## config.mk

```make
export PLATFORM = asap7
export DESIGN_NAME = display_bbox_scheduler_flat
export DESIGN_NICKNAME = d
export VERILOG_FILES = /design/src/rtl/display_bbox_scheduler_if.sv /design/src/rtl/display_bbox_scheduler.sv /design/src/flat_wrapper.sv
export SDC_FILE = /design/constraint.sdc
export NUM_CORES = 1
export LEC_CHECK = 0
export BUFFER_PORTS_ARGS = -buffer_cell BUFx2_ASAP7_75t_R
export CAP_MARGIN = 10
export CELL_PAD_IN_SITES_DETAIL_PLACEMENT = 0
export CELL_PAD_IN_SITES_GLOBAL_PLACEMENT = 1
export CORE_MARGIN = 2.5
export CORE_UTILIZATION = 50
export CORNER = TC
export DETAILED_ROUTE_END_ITERATION = 16
export PLACE_DENSITY_LB_ADDON = 0.1
export SYNTH_ARGS = -nofsm -noshare
export SYNTH_HDL_FRONTEND = slang
export SYNTH_SLANG_ARGS = --single-unit
```

## constraint.sdc

```tcl
# times in ps, capacitances in fF
create_clock -name clk -period 516 [get_ports clk]
set_input_delay 77.4 -clock clk [delete_from_list [all_inputs] [get_ports clk]]
set_output_delay 77.4 -clock clk [all_outputs]
set_load 2 [all_outputs]
```

## src/rtl/display_bbox_scheduler_if.sv

```systemverilog
// Detection stream handshake between the object detector and the bbox scheduler.
interface display_bbox_scheduler_if;
    logic [63:0] det_data;
    logic        det_valid;
    logic        det_null;
    logic        det_last;
    logic        det_ready;

    modport master (output det_data, det_valid, det_null, det_last, input det_ready);
    modport slave  (input det_data, det_valid, det_null, det_last, output det_ready);
endinterface

```

## src/rtl/display_bbox_scheduler.sv

```systemverilog
// Collects one frame's detection boxes, then pushes exactly MAX_BBOX slot
// writes to the overlay drawing block during vertical blanking. Stale boxes
// are wiped with an all-empty load after STALE_FRAMES frames without a new set.
module display_bbox_scheduler #(
    parameter int FRAME_WIDTH  = 16,
    parameter int FRAME_HEIGHT = 9,
    parameter int MAX_BBOX     = 5,
    parameter int STALE_FRAMES = 4
) (
    input  logic                    clk,
    input  logic                    rst_n,
    display_bbox_scheduler_if.slave det,
    input  logic                    frame_sync,
    output logic [63:0]             bbox_data_out,
    output logic                    bbox_data_out_valid,
    output logic [7:0]              boxes_loaded,
    output logic                    overflow,
    output logic                    busy
);
    localparam int              IW          = $clog2(MAX_BBOX + 1);
    localparam logic [IW-1:0]   SLOTS       = IW'(MAX_BBOX);
    localparam logic [15:0]     X_MAX       = 16'(FRAME_WIDTH - 1);
    localparam logic [15:0]     Y_MAX       = 16'(FRAME_HEIGHT - 1);
    localparam logic [7:0]      STALE_LIMIT = 8'(STALE_FRAMES);
    localparam logic [63:0]     EMPTY_WORD  = '1;

    typedef enum logic [1:0] {ST_COLLECT, ST_PENDING, ST_LOAD} state_t;

    state_t        state;
    logic          clear_mode;
    logic [IW-1:0] idx;
    logic [IW-1:0] n;
    logic [IW-1:0] slot;
    logic [7:0]    stale_cnt;
    logic [63:0]   box_buf [MAX_BBOX];

    logic [15:0]   x0, y0, x1_c, y1_c;
    logic [63:0]   san_word;
    logic          san_ok;
    logic          accept;
    logic          store;
    logic          drop;
    logic [IW-1:0] idx_after;
    logic [7:0]    stale_next;
    logic [63:0]   next_word;

    assign det.det_ready = (state == ST_COLLECT);
    assign accept        = det.det_valid && (state == ST_COLLECT);

    // Clamp the bottom-right corner into the frame and reject inverted boxes.
    always_comb begin
        x0         = det.det_data[63:48];
        y0         = det.det_data[47:32];
        x1_c       = (det.det_data[31:16] > X_MAX) ? X_MAX : det.det_data[31:16];
        y1_c       = (det.det_data[15:0]  > Y_MAX) ? Y_MAX : det.det_data[15:0];
        san_word   = {x0, y0, x1_c, y1_c};
        san_ok     = !det.det_null && (x0 <= x1_c) && (y0 <= y1_c);
        store      = accept && san_ok && (idx < SLOTS);
        drop       = accept && san_ok && (idx == SLOTS);
        idx_after  = store ? idx + 1'b1 : idx;
        stale_next = (stale_cnt == 8'hFF) ? stale_cnt : stale_cnt + 8'd1;
    end

    // Word for the slot about to be written; a load entered from COLLECT is always a clear.
    always_comb begin
        if (state == ST_COLLECT || (state == ST_LOAD && clear_mode) || slot >= n) begin
            next_word = EMPTY_WORD;
        end else begin
            next_word = box_buf[slot];
        end
    end

    // Box storage for the set being collected.
    // NOTE: the buffer has no reset; n and idx gate every read, so stale contents are never visible.
    always_ff @(posedge clk) begin
        if (store) begin
            box_buf[idx] <= san_word;
        end
    end

    // Control FSM with registered write port and status outputs.
    // NOTE: all state here uses non-blocking assignments so every branch reads pre-edge values.
    always_ff @(posedge clk or negedge rst_n) begin
        if (!rst_n) begin
            state               <= ST_COLLECT;
            clear_mode          <= 1'b0;
            idx                 <= '0;
            n                   <= '0;
            slot                <= '0;
            stale_cnt           <= 8'd0;
            boxes_loaded        <= 8'd0;
            overflow            <= 1'b0;
            busy                <= 1'b0;
            bbox_data_out_valid <= 1'b0;
            bbox_data_out       <= 64'd0;
        end else begin
            bbox_data_out_valid <= 1'b0;
            unique case (state)
                ST_COLLECT: begin
                    if (store) idx <= idx + 1'b1;
                    if (drop) overflow <= 1'b1;
                    if (accept && det.det_last) begin
                        // A completed set wins over a coincident frame_sync.
                        n     <= idx_after;
                        state <= ST_PENDING;
                    end else if (frame_sync) begin
                        stale_cnt <= stale_next;
                        if (stale_next >= STALE_LIMIT && boxes_loaded != 8'd0) begin
                            state               <= ST_LOAD;
                            clear_mode          <= 1'b1;
                            busy                <= 1'b1;
                            bbox_data_out_valid <= 1'b1;
                            bbox_data_out       <= next_word;
                            slot                <= IW'(1);
                        end
                    end
                end
                ST_PENDING: begin
                    if (frame_sync) begin
                        state               <= ST_LOAD;
                        clear_mode          <= 1'b0;
                        busy                <= 1'b1;
                        bbox_data_out_valid <= 1'b1;
                        bbox_data_out       <= next_word;
                        slot                <= IW'(1);
                    end
                end
                ST_LOAD: begin
                    if (slot < SLOTS) begin
                        bbox_data_out_valid <= 1'b1;
                        bbox_data_out       <= next_word;
                        slot                <= slot + 1'b1;
                    end else begin
                        state     <= ST_COLLECT;
                        busy      <= 1'b0;
                        slot      <= '0;
                        stale_cnt <= 8'd0;
                        if (clear_mode) begin
                            boxes_loaded <= 8'd0;
                        end else begin
                            boxes_loaded <= 8'(n);
                            idx          <= '0;
                        end
                    end
                end
                default: state <= ST_COLLECT;
            endcase
        end
    end
endmodule
```

## src/flat_wrapper.sv

```systemverilog
// flat-port wrapper written by rule: the top's interface ports become plain ports
module display_bbox_scheduler_flat 
#(
    parameter int FRAME_WIDTH  = 16,
    parameter int FRAME_HEIGHT = 9,
    parameter int MAX_BBOX     = 5,
    parameter int STALE_FRAMES = 4
)
  (clk, rst_n, frame_sync, bbox_data_out, bbox_data_out_valid, boxes_loaded, overflow, busy, det_det_data, det_det_valid, det_det_null, det_det_last, det_det_ready);
  display_bbox_scheduler_if det_i ();
  input  logic clk;
  input  logic rst_n;
  input  logic frame_sync;
  output logic [63:0] bbox_data_out;
  output logic bbox_data_out_valid;
  output logic [7:0] boxes_loaded;
  output logic overflow;
  output logic busy;
  input wire logic [$bits(det_i.det_data)-1:0] det_det_data;
  input wire logic [$bits(det_i.det_valid)-1:0] det_det_valid;
  input wire logic [$bits(det_i.det_null)-1:0] det_det_null;
  input wire logic [$bits(det_i.det_last)-1:0] det_det_last;
  output wire logic [$bits(det_i.det_ready)-1:0] det_det_ready;
  assign det_i.det_data = det_det_data;
  assign det_i.det_valid = det_det_valid;
  assign det_i.det_null = det_det_null;
  assign det_i.det_last = det_det_last;
  assign det_det_ready = det_i.det_ready;
  display_bbox_scheduler #(.FRAME_WIDTH(FRAME_WIDTH), .FRAME_HEIGHT(FRAME_HEIGHT), .MAX_BBOX(MAX_BBOX), .STALE_FRAMES(STALE_FRAMES)) u_core (.clk(clk), .rst_n(rst_n), .det(det_i), .frame_sync(frame_sync), .bbox_data_out(bbox_data_out), .bbox_data_out_valid(bbox_data_out_valid), .boxes_loaded(boxes_loaded), .overflow(overflow), .busy(busy));
endmodule
```

==> results by group, run 1 <==
Yosys
  • Yosys Warn Count: 1
  • Sequential element share of the synthesized area: 44.8%
  • FF+latch count, synth: 267
  • Largest family of logic cells by synthesized area: simple AND/OR/NAND/NOR gates
  • Adder-cell share of the synthesized area: 0.211%
  • Mean Syn Cell Area: 0.132 um2
  • Simple-Gate Fraction of Synth Area: 23.1%
  • Post-synth cell types: 40
  • Post-synthesis compound-gate area fraction: 20.8%
  • Gate Count Post-Synth: 1413
  • Post-synthesis xor/xnor area fraction: 0.0858%
  • Mapped cell area: 187 um2

Power and ir drop
  • Sw Ratio: 34.4%
  • Sequential power share: 34.8%
  • Pleak: 181 nW
  • Combinational share of power: 41.3%
  • P per Cell Area: 10300 nW/um2
  • Clock network power share: 23.9%
  • Worst vdd ir: 3.76 mV
  • Internal: 1.39 mW
  • P_sw: 0.727 mW

Finish
  • Syn-to-layout area delta: 9.97%
  • Layout cell share with drive strength beyond 1: 33.4%
  • Finished Layout Cells: 1722
  • Antenna diodes: 0
  • Nets: 1628

Floorplanning
  • Die area: 592 um2
  • Rows: 70
  • Die X: 24.3 um
  • Ports: 146
  • Initial Util: 51.3%
  • CORE AREA: 364 um2
  • DIE HEIGHT: 24.3 um

Clocking
  • Clk buf depth: 3
  • Clock latency on the worst-skew pair: 94 ps
  • Num CTS Buffers: 34
  • CTS tree: done
  • Post-CTS Setup Inserts: 0
  • Root buffer cell: BUFx4
  • Clk sink count: 267
  • H-tree level count: 2
  • Post_cts resized: 0
  • Hold_buf cts: 0
  • Register clock-pin slew on the reported worst setup and hold paths: 15 ps

Setup path
  • Critical path depth in cells: 8
  • Cell Chain, Critical Path: BUFx3 > AND4x1 > AO21x1 > AOI211x1 > NAND2x1 > INVx1 > BUFx3 > OA21x2
  • RR Endpoint: u_core.bbox_data_out[34]
  • Crit path launch type: flop
  • CP Capture Type: flop
  • CP Buf/Inv Count: 3
  • Critical-path top delay cell: NAND2x1
  • Cell mode on critical path: BUFx3
  • CP Class: reg2reg
  • Worst path max stage delay: 66 ps
  • R2R Setup Slk: 105 ps
  • Cell family with most CP delay: simple AND/OR/NAND/NOR gates
  • Req. time, crit path: 600 ps
  • Crit-path max FO: 21
  • CP arrival: 495 ps
  • FF-to-FF path depth: 8
  • Crit Reg-Reg Startpoint: u_core.state[1]

STA
  • Final Hold Viols: 0
  • Final Critical Period: 411 ps
  • RSZ-0062 raised after global routing: false
  • Least-Margin Pin Slew: 264 ps
  • Final period utilization: 79.6%
  • Final Max Tran Viols: 0
  • TNS Setup: 0 ps
  • Max_slew headroom: 17.5%
  • Final Skew: 6.18 ps
  • Setup violators final: 0
  • Fmax: 2440 MHz

Detailed routing
  • Pre-Repair DR Iteration Count: 4
  • Total Routed Length: 4.22 mm
  • DRC errors left: 0
  • Remaining antenna violation count: 0
  • DR iter-0 viols: 204
  • Drt wl/cell: 2.45 um
  • Vias per inst: 7.35
  • Via count: 12700

Placement
  • Placer Congestion: 0.554
  • Cells after DPL: 1662
  • DPL Wire Length: 2.73 mm
  • Number of buffers added on ports: 140

GRT
  • Largest net degree at the start of global routing: 121
  • Vias in the first global route: 11500
  • First-pass GRT wire length: 6.37 mm
  • Total gr overflow: 0
  • Total GRT Usage: 8.29%

Min path
  • HP Start: det_det_last
  • Min-delay worst type: in2reg
  • Worst Hold Path Cells: 2
  • Worst hold path endpoint: u_core.state[0]

Run
  • Max Cap Viol: 0

Status
  • Run status: completed
-- worst reg2reg max path: cells and delay by family, from the launching register on --
kind                   cells  stage delay [ps]
DFF                        1               61
buffers and inverters      3              105
AOI/OAI and AO/OA          3              115
and+or+nand+nor            2              121
-- final cells by class --
cell class              count  area (um2)
clock buffers              59        8.18
clock inverters             1      0.0729
fillers                  1991         159
inverters                 223        9.77
multi-input cells         782        82.7
flip-flops and latches    267        83.7
well taps                 140        4.08
tie cells                  72        3.15
repair buffers            178        13.9
-- per-stage QoR --
step / hold WS (ps) / setup slack, ps / power, mW / util (%) / cell area (um2)
after floorplan: 52.8 / 131 / 1.47 / - / 190
after global placement: 54.5 / 52.7 / 1.62 / 54.1 / 197
after detailed placement: 54.5 / 51.6 / 1.62 / 54.1 / 197
after CTS: 6.16 / 107 / 2.12 / 56.4 / 206
after global routing: 5.68 / 93.6 / 2.18 / 56.4 / 206
final: 12.2 / 105 / 2.11 / 56.4 / 206
-- logic make-up after synthesis --
kind of cell	Yosys count
adders and majority gates	3
DFF	267
buffers and inverters	362
xor gates and xnor gates	1
other	2
and+or+nand+nor	451
AOI/OAI and AO/OA	327
-- flip-flops by register name (all words and copies together) (netlist names) --
register and count:
u_core.slot 3, u_core.busy 1, u_core.bbox_data_out 41, u_core.overflow 1, u_core.bbox_data_out_valid 1, u_core.n 3
u_core.boxes_loaded 3, u_core.box_buf 200, u_core.idx 3, u_core.clear_mode 1, u_core.state 2, u_core.stale_cnt 8
-- worst max-delay path by stage --
stage | from | end | slack [ps]
floorplan | det_det_data[15] | u_core.idx[1] | 131
global placement | det_det_data[59] | u_core.n[2] | 53
detailed placement | det_det_data[59] | u_core.n[2] | 52
CTS | u_core.state[0] | u_core.n[1] | 107
global route | u_core.state[0] | u_core.n[1] | 94
finish | u_core.state[1] | u_core.bbox_data_out[34] | 105
-- synth_stat cells (all sizes together) --
| cell type | instances | area, um2 |
|---|---|---|
| OAI21 | 8 | 0.933 |
| TIEHI | 1 | 0.0437 |
| OA21 | 145 | 14.8 |
| AND3 | 7 | 0.612 |
| DFFHQN | 200 | 58.3 |
| TIELO | 1 | 0.0437 |
| AOI211 | 3 | 0.525 |
| AOI21 | 27 | 3.15 |
| NAND2 | 95 | 8.31 |
| AND2 | 14 | 1.22 |
| NAND3 | 1 | 0.160 |
| MAJ | 3 | 0.394 |
| NOR3 | 11 | 2.42 |
| DFFASRHQN | 67 | 25.4 |
| AND5 | 1 | 0.117 |
| AO32 | 6 | 0.700 |
| XOR2 | 1 | 0.160 |
| OA22 | 3 | 0.437 |
| OAI22 | 4 | 0.583 |
| OA211 | 85 | 9.91 |
| AO21 | 13 | 1.14 |
| AO221 | 1 | 0.146 |
| OA31 | 26 | 5.69 |
| OR4 | 118 | 12.0 |
| OR3 | 52 | 4.55 |
| OR5 | 14 | 1.63 |
| AOI221 | 1 | 0.204 |
| AO22 | 1 | 0.131 |
| OR2 | 7 | 0.612 |
| NOR2 | 127 | 11.1 |
| AND4 | 4 | 0.408 |
| AOI22 | 4 | 0.583 |
| BUF | 139 | 10.7 |
| INV | 223 | 9.77 |
-- power groups by stage --
stage	clock (mW)	combinational (mW)	sequential, mW
6_report	0.506	0.872	0.734
5_1_grt	0.532	0.914	0.738
4_1_cts	0.511	0.875	0.735
3_5_place_dp	0	0.872	0.753
3_3_place_gp	0	0.867	0.752
2_1_floorplan	0	0.724	0.747
-- cell usage in the layout (no fill, tap or decap), drive strengths merged --
cell	netlist	layout
AND2	14	14
AND3	7	7
AND4	4	4
AND5	1	1
AO21	13	13
AO22	1	1
AO221	1	1
AO32	6	6
AOI21	27	27
AOI211	3	3
AOI22	4	4
AOI221	1	1
BUF	139	237
DFFASRHQN	67	67
DFFHQN	200	200
INV	223	224
MAJ	3	3
NAND2	95	95
NAND3	1	1
NOR2	127	127
NOR3	11	11
OA21	145	145
OA211	85	85
OA22	3	3
OA31	26	26
OAI21	8	8
OAI22	4	4
OR2	7	7
OR3	52	52
OR4	118	118
OR5	14	14
TIEHI	1	67
TIELO	1	5
XOR2	1	1
-- per-layer routing --
| metal | up-vias | track usage [%] | wire [um] |
|---|---|---|---|
| M1 | 4943 | - | - |
| M2 | 6999 | 19.2 | 1700 |
| M3 | 577 | 16.1 | 1960 |
| M4 | 142 | 2.28 | 339 |
| M5 | 0 | 2.84 | 211 |
| M6 | 0 | 0 | 0 |
| M7 | - | 0 | 0 |
Note: power is estimated with default switching activity, not from simulation.
==> run 2: changes to the inputs <==
--- a/config.mk
+++ b/config.mk
@@ -10,7 +10,7 @@
 export CELL_PAD_IN_SITES_DETAIL_PLACEMENT = 0
 export CELL_PAD_IN_SITES_GLOBAL_PLACEMENT = 1
 export CORE_MARGIN = 2.5
-export CORE_UTILIZATION = 50
+export CORE_UTILIZATION = 47
 export CORNER = TC
 export DETAILED_ROUTE_END_ITERATION = 16
 export PLACE_DENSITY_LB_ADDON = 0.1
==> constraint.sdc (replaced) <==
# times in ps, capacitances in fF
create_clock -name clk -period 410 [get_ports clk]
set_input_delay 61.5 -clock clk [delete_from_list [all_inputs] [get_ports clk]]
set_output_delay 61.5 -clock clk [all_outputs]
set_load 2 [all_outputs]
==> results by group, run 2 (same netlist as run 1, synthesis figures left out) <==
STA
  • Final Max Tran Viols: 0 (unchanged)
  • Max_slew headroom: 39.5% (+22 points)
  • Final period utilization: 94.8% (+15 points)
  • WHS: 16.6 ps (+4.41 ps)
  • Least-Margin Pin Slew: 193 ps (-70.6 ps)
  • RSZ-0062 raised after global routing: false
  • TNS Setup: 0 ps (unchanged)
  • Final Critical Period: 389 ps (-21.9 ps)
  • Final Hold Viols: 0 (unchanged)
  • Fmax: 2570 MHz (+5.6%)
  • Setup violators final: 0 (unchanged)
  • Final Skew: 6.49 ps (+0.314 ps)
  • Setup WS post-layout: 21.2 ps (-84.1 ps)

GRT
  • First-pass GRT wire length: 6.48 mm (+1.7%)
  • Vias in the first global route: 11600 (+1.1%)
  • Total gr overflow: 0 (unchanged)
  • Total GRT Usage: 8.07% (-0.22 points)
  • Largest net degree at the start of global routing: 101 (-17%)

Setup path
  • Crit path launch type: flop
  • Crit-path max FO: 21 (unchanged)
  • CP Capture Type: flop
  • CP Class: reg2reg
  • CP arrival: 462 ps (-33 ps)
  • Req. time, crit path: 483 ps (-117 ps)

Clocking
  • Root buffer cell: BUFx4
  • Clk sink count: 267 (unchanged)
  • Clock latency on the worst-skew pair: 95 ps (about the same)
  • Num CTS Buffers: 35 (+2.9%)
  • CTS tree: done
  • Register clock-pin slew on the reported worst setup and hold paths: 15 ps (about the same)
  • H-tree level count: 2 (unchanged)
  • Clk buf depth: 3 (unchanged)

Finish
  • Antenna diodes: 0 (unchanged)
  • Biggest regs: u_core.box_buf (200), u_core.bbox_data_out (41), u_core.stale_cnt (8)
  • Layout cell share with drive strength beyond 1: 34.5% (+1.1 points)
  • Finished Layout Cells: 1754 (+1.9%)
  • Commonest cells after routing, fill and taps aside: INVx1, DFFHQNx1, BUFx2
  • Syn-to-layout area delta: 12.0%
  • Design area: 209 um2 (+1.9%)
  • Reg with most FFs: u_core.box_buf
  • Most common cell after layout, fill and taps aside: INVx1
  • Nets: 1657 (+1.8%)
  • Max reg flops: 200 (unchanged)

Placement
  • Cells after DPL: 1692 (+1.8%)
  • Placer Congestion: 0.551 (-0.56%)
  • DPL Wire Length: 2.81 mm (+2.7%)
  • Placed Instance Area: 201 um2 (+2.0%)
  • Post-Place Setup Slack: -0.504 ps (-52.1 ps)
  • Number of buffers added on ports: 140 (unchanged)

Power and ir drop
  • Clock network power share: 23.5% (-0.4 points)
  • P_sw: 0.909 mW (+25%)
  • P per Cell Area: 12700 nW/um2 (+23%)
  • Internal: 1.75 mW (+26%)
  • Sequential power share: 34.9% (about the same)
  • Combinational share of power: 41.6% (+0.3 points)
  • Worst vdd ir: 4.91 mV (+31%)
  • Sw Ratio: 34.2% (-0.16 points)
  • Pleak: 190 nW (+5.1%)

Detailed routing
  • Via count: 12900 (+2.0%)
  • Vias per inst: 7.36 (+0.12%)
  • DRC errors left: 0 (unchanged)
  • Remaining antenna violation count: 0 (unchanged)
  • Drt wl/cell: 2.44 um (-0.57%)
  • Pre-Repair DR Iteration Count: 4 (unchanged)
  • Total Routed Length: 4.27 mm (+1.3%)
  • DR iter-0 viols: 253 (+24%)

Min path
  • Min-delay worst type: in2async

Floorplanning
  • Rows: 73 (+4.3%)
  • CORE AREA: 392 um2 (+7.5%)
  • Die area: 622 um2 (+5.1%)
  • Ports: 146 (unchanged)
  • DIE HEIGHT: 24.9 um (+2.5%)
  • Initial Util: 47.7% (-3.6 points)
  • Die X: 24.9 um (+2.5%)

Status
  • Run status: completed

Run
  • Max Cap Viol: 0 (unchanged)
[run 2: worst max-delay path, stage by stage (launching register included)]
cell	delay, ps
DFFASRHQNx1	69
BUFx3	35
AND4x1	32
AO21x1	38
AOI211x1	42
NAND2x1	33
INVx1	27
BUFx3	39
OA21x2	36
[run 2: final timing paths]
path | slack (ps) | endpoint | startpoint | depth (start not counted)
setup / recovery | 21 | u_core.bbox_data_out[35] | u_core.state[1] | 8
setup reg to reg | 21 | u_core.bbox_data_out[35] | u_core.state[1] | 8
min in group clk | 19 | u_core.state[0] | frame_sync | 4
max in group asynchronous | 291 | u_core.idx[2] | rst_n | 4
hold / removal | 17 | u_core.bbox_data_out_valid | rst_n | 3
hold reg to reg | 54 | u_core.box_buf[3][39] | u_core.box_buf[3][39] | 1
[run 2: power groups by stage]
stage          registers [mW]  logic, mW  clock network, mW
2_1_floorplan           0.940      0.911                  0
3_3_place_gp            0.949       1.11                  0
3_5_place_dp            0.949       1.11                  0
4_1_cts                 0.928       1.12              0.634
5_1_grt                 0.931       1.17              0.662
6_report                0.927       1.10              0.625
[run 2: repair_timing]
action	in CTS	in global routing
gates resized for setup	0	0
endpoints found under the hold margin	13	3
hold buffers	3	1
setup buffers	0	0
setup endpoints to repair	0	0
[run 2: area by class of cell]
cell class / instances / area (um2)
fillers: 2095 / 182
flip-flops and latches: 267 / 83.7
multi-input cells: 782 / 82.7
repair buffers: 206 / 17.8
inverters: 223 / 9.77
clock buffers: 56 / 7.84
well taps: 146 / 4.26
tie cells: 72 / 3.15
clock inverters: 2 / 0.146
[run 2: through the flow]
stage	total power, mW	utilization [%]
after floorplan	1.85	-
after global placement	2.06	51.4
after detailed placement	2.06	51.4
after CTS	2.68	53.5
after global routing	2.76	53.5
final	2.66	53.5
[run 2: layer usage]
metal	GRT usage [%]	routed length, um
M2	19.1	1740
M3	15.5	1960
M4	2.17	362
M5	2.65	209
M6	0	0
M7	0	0
==> run 3: changes to the inputs <==
--- a/config.mk
+++ b/config.mk
@@ -14,6 +14,7 @@
 export CORNER = TC
 export DETAILED_ROUTE_END_ITERATION = 16
 export PLACE_DENSITY_LB_ADDON = 0.1
+export REMOVE_ABC_BUFFERS = 1
 export SYNTH_ARGS = -nofsm -noshare
 export SYNTH_HDL_FRONTEND = slang
 export SYNTH_SLANG_ARGS = --single-unit
==> results by group, run 3 (same netlist as run 1, synthesis figures left out) <==
STA
  • Least-Margin Pin Slew: 161 ps (-32.4 ps)
  • RSZ-0062 raised after global routing: false
  • Final Hold Viols: 0 (unchanged)
  • WHS: 16.3 ps (-0.306 ps)
  • Final Skew: 7.03 ps (+0.537 ps)
  • Setup violators final: 0 (unchanged)
  • Final Max Tran Viols: 0 (unchanged)
  • Final Critical Period: 380 ps (-8.84 ps)
  • Final period utilization: 92.7% (-2.2 points)
  • Fmax: 2630 MHz (+2.3%)
  • Max_slew headroom: 49.7% (+10 points)
  • TNS Setup: 0 ps (unchanged)

Setup path
  • Cell Chain, Critical Path: NAND2x1 > INVx2 > NAND2x1 > OR5x1 > OR5x1 > BUFx6f > BUFx3 > OR4x1 > OA21x2
  • CP Capture Type: flop
  • Worst path max stage delay: 67 ps (-2 ps)
  • CP Class: reg2reg
  • Req. time, crit path: 500 ps (+17 ps)
  • CP Launch Point: u_core.state[1]
  • Crit Reg-Reg Startpoint: u_core.state[1]
  • Crit-path max FO: 20 (-4.8%)
  • CP arrival: 470 ps (+8 ps)
  • Critical-path top delay cell: DFFASRHQNx1
  • Crit path launch type: flop

Detailed routing
  • Remaining antenna violation count: 0 (unchanged)
  • Vias per inst: 7.41 (+0.62%)
  • Drt wl/cell: 2.47 um (+1.5%)
  • Via count: 13100 (+1.5%)
  • Total Routed Length: 4.37 mm (+2.4%)
  • DRC errors left: 0 (unchanged)
  • DR iter-0 viols: 240 (-5.1%)
  • Pre-Repair DR Iteration Count: 4 (unchanged)

Clocking
  • Clock latency on the worst-skew pair: 97 ps (+3 ps)
  • CTS tree: done
  • Root buffer cell: BUFx4
  • Num CTS Buffers: 35 (unchanged)
  • Clk sink count: 267 (unchanged)
  • Clk buf depth: 3 (unchanged)
  • Register clock-pin slew on the reported worst setup and hold paths: 16 ps (about the same)
  • H-tree level count: 2 (unchanged)
  • Post_cts resized: 0 (unchanged)

Placement
  • Placer Congestion: 0.557 (+1.1%)
  • Number of buffers added on ports: 140 (unchanged)
  • DPL Wire Length: 2.89 mm (+2.9%)

GRT
  • Vias in the first global route: 11800 (+1.4%)
  • Largest net degree at the start of global routing: 83 (-18%)
  • Total GRT Usage: 8.23% (+0.16 points)
  • First-pass GRT wire length: 6.53 mm (+0.85%)
  • Total gr overflow: 0 (unchanged)

Power and ir drop
  • Internal: 1.78 mW (+1.8%)
  • Clock network power share: 24.5% (+1.0 points)
  • Sw Ratio: 34.3% (+0.11 points)
  • P_sw: 0.930 mW (+2.3%)
  • Sequential power share: 34.4% (-0.5 points)
  • Pleak: 193 nW (+1.5%)
  • P per Cell Area: 12800 nW/um2 (+1.1%)
  • Worst vdd ir: 5.71 mV (+16%)
  • Combinational share of power: 41.1% (-0.5 points)

Finish
  • Commonest cells after routing, fill and taps aside: INVx1, DFFHQNx1, BUFx2
  • Nets: 1668 (+0.66%)
  • Most common cell after layout, fill and taps aside: INVx1
  • Layout cell share with drive strength beyond 1: 35.3% (+0.77 points)
  • Biggest regs: u_core.box_buf (200), u_core.bbox_data_out (41), u_core.stale_cnt (8)
  • Syn-to-layout area delta: 13.0%
  • Max reg flops: 200 (unchanged)
  • Reg with most FFs: u_core.box_buf
  • Antenna diodes: 0 (unchanged)
  • Final Util: 53.9% (+0.44 points)

Floorplanning
  • Ports: 146 (unchanged)
  • CORE AREA: 392 um2 (unchanged)
  • Initial Util: 47.7% (unchanged)
  • Die X: 24.9 um (unchanged)
  • DIE HEIGHT: 24.9 um (unchanged)
  • Die area: 622 um2 (unchanged)
  • Rows: 73 (unchanged)

Min path
  • HP Start: frame_sync
  • Min-delay worst type: in2reg

Run
  • Max Cap Viol: 0 (unchanged)

Status
  • Run status: completed
-- run 3: timing repair --
action	CTS	global route
setup buffers	0	0
hold buffers	5	0
hold endpoints to repair	18	0
-- run 3: per-stage QoR --
stage / setup slack (ps) / instances / area, um2 / power [mW]
after floorplan: -578 / 1344 / 179 / 1.72
after global placement: 0.0871 / 1702 / 202 / 2.07
after detailed placement: -2.08 / 1702 / 202 / 2.07
after CTS: 30.8 / 1770 / 211 / 2.72
after global routing: 22.0 / 1770 / 211 / 2.80
final: 30.0 / 1770 / 211 / 2.71
-- run 3: worst paths after layout --
check	depth (start not counted)	to	slack [ps]
min reg2reg	1	u_core.box_buf[2][53]	54
min in group asynchronous	4	u_core.bbox_data_out[58]	17
min	4	u_core.state[0]	16
max in group asynchronous	4	u_core.bbox_data_out[44]	353
max reg2reg	9	u_core.box_buf[2][32]	30
max	9	u_core.box_buf[2][32]	30
-- run 3: layout make-up --
class / count / area [um2]
fill: 2122 / 181
sequential: 267 / 83.7
multi-input combinational: 782 / 82.7
timing repair buffer: 217 / 18.8
inverter: 223 / 9.80
clock buffer: 61 / 8.50
tap: 146 / 4.26
tie: 72 / 3.15
clock inverter: 2 / 0.219
-- run 3: power by group through the flow --
stage                     combinational (mW)  sequential [mW]  clock [mW]
after CTS                               1.12            0.931       0.672
after global routing                    1.17            0.934       0.700
after detailed placement                1.12            0.953           0
after floorplan                        0.708             1.01           0
final                                   1.11            0.930       0.664
after global placement                  1.12            0.953           0
-- run 3: worst max-delay path, delay by kind of cell, from the launching register on --
kind                   cells  cell delay (ps)
AO/OA/AOI/OAI              1               18
buffers and inverters      3               96
flip-flops                 1               67
AND/OR/NAND/NOR            5              180
-- run 3: layer usage --
| layer | part of all wire [%] | wire length (um) | global-route usage (%) |
|---|---|---|---|
| M2 | 39 | 1730 | 18.9 |
| M3 | 47 | 2070 | 16.3 |
| M4 | 7.8 | 341 | 1.98 |
| M5 | 5.3 | 231 | 2.87 |
| M6 | 0 | 0 | 0 |
| M7 | 0 | 0 | 0 |
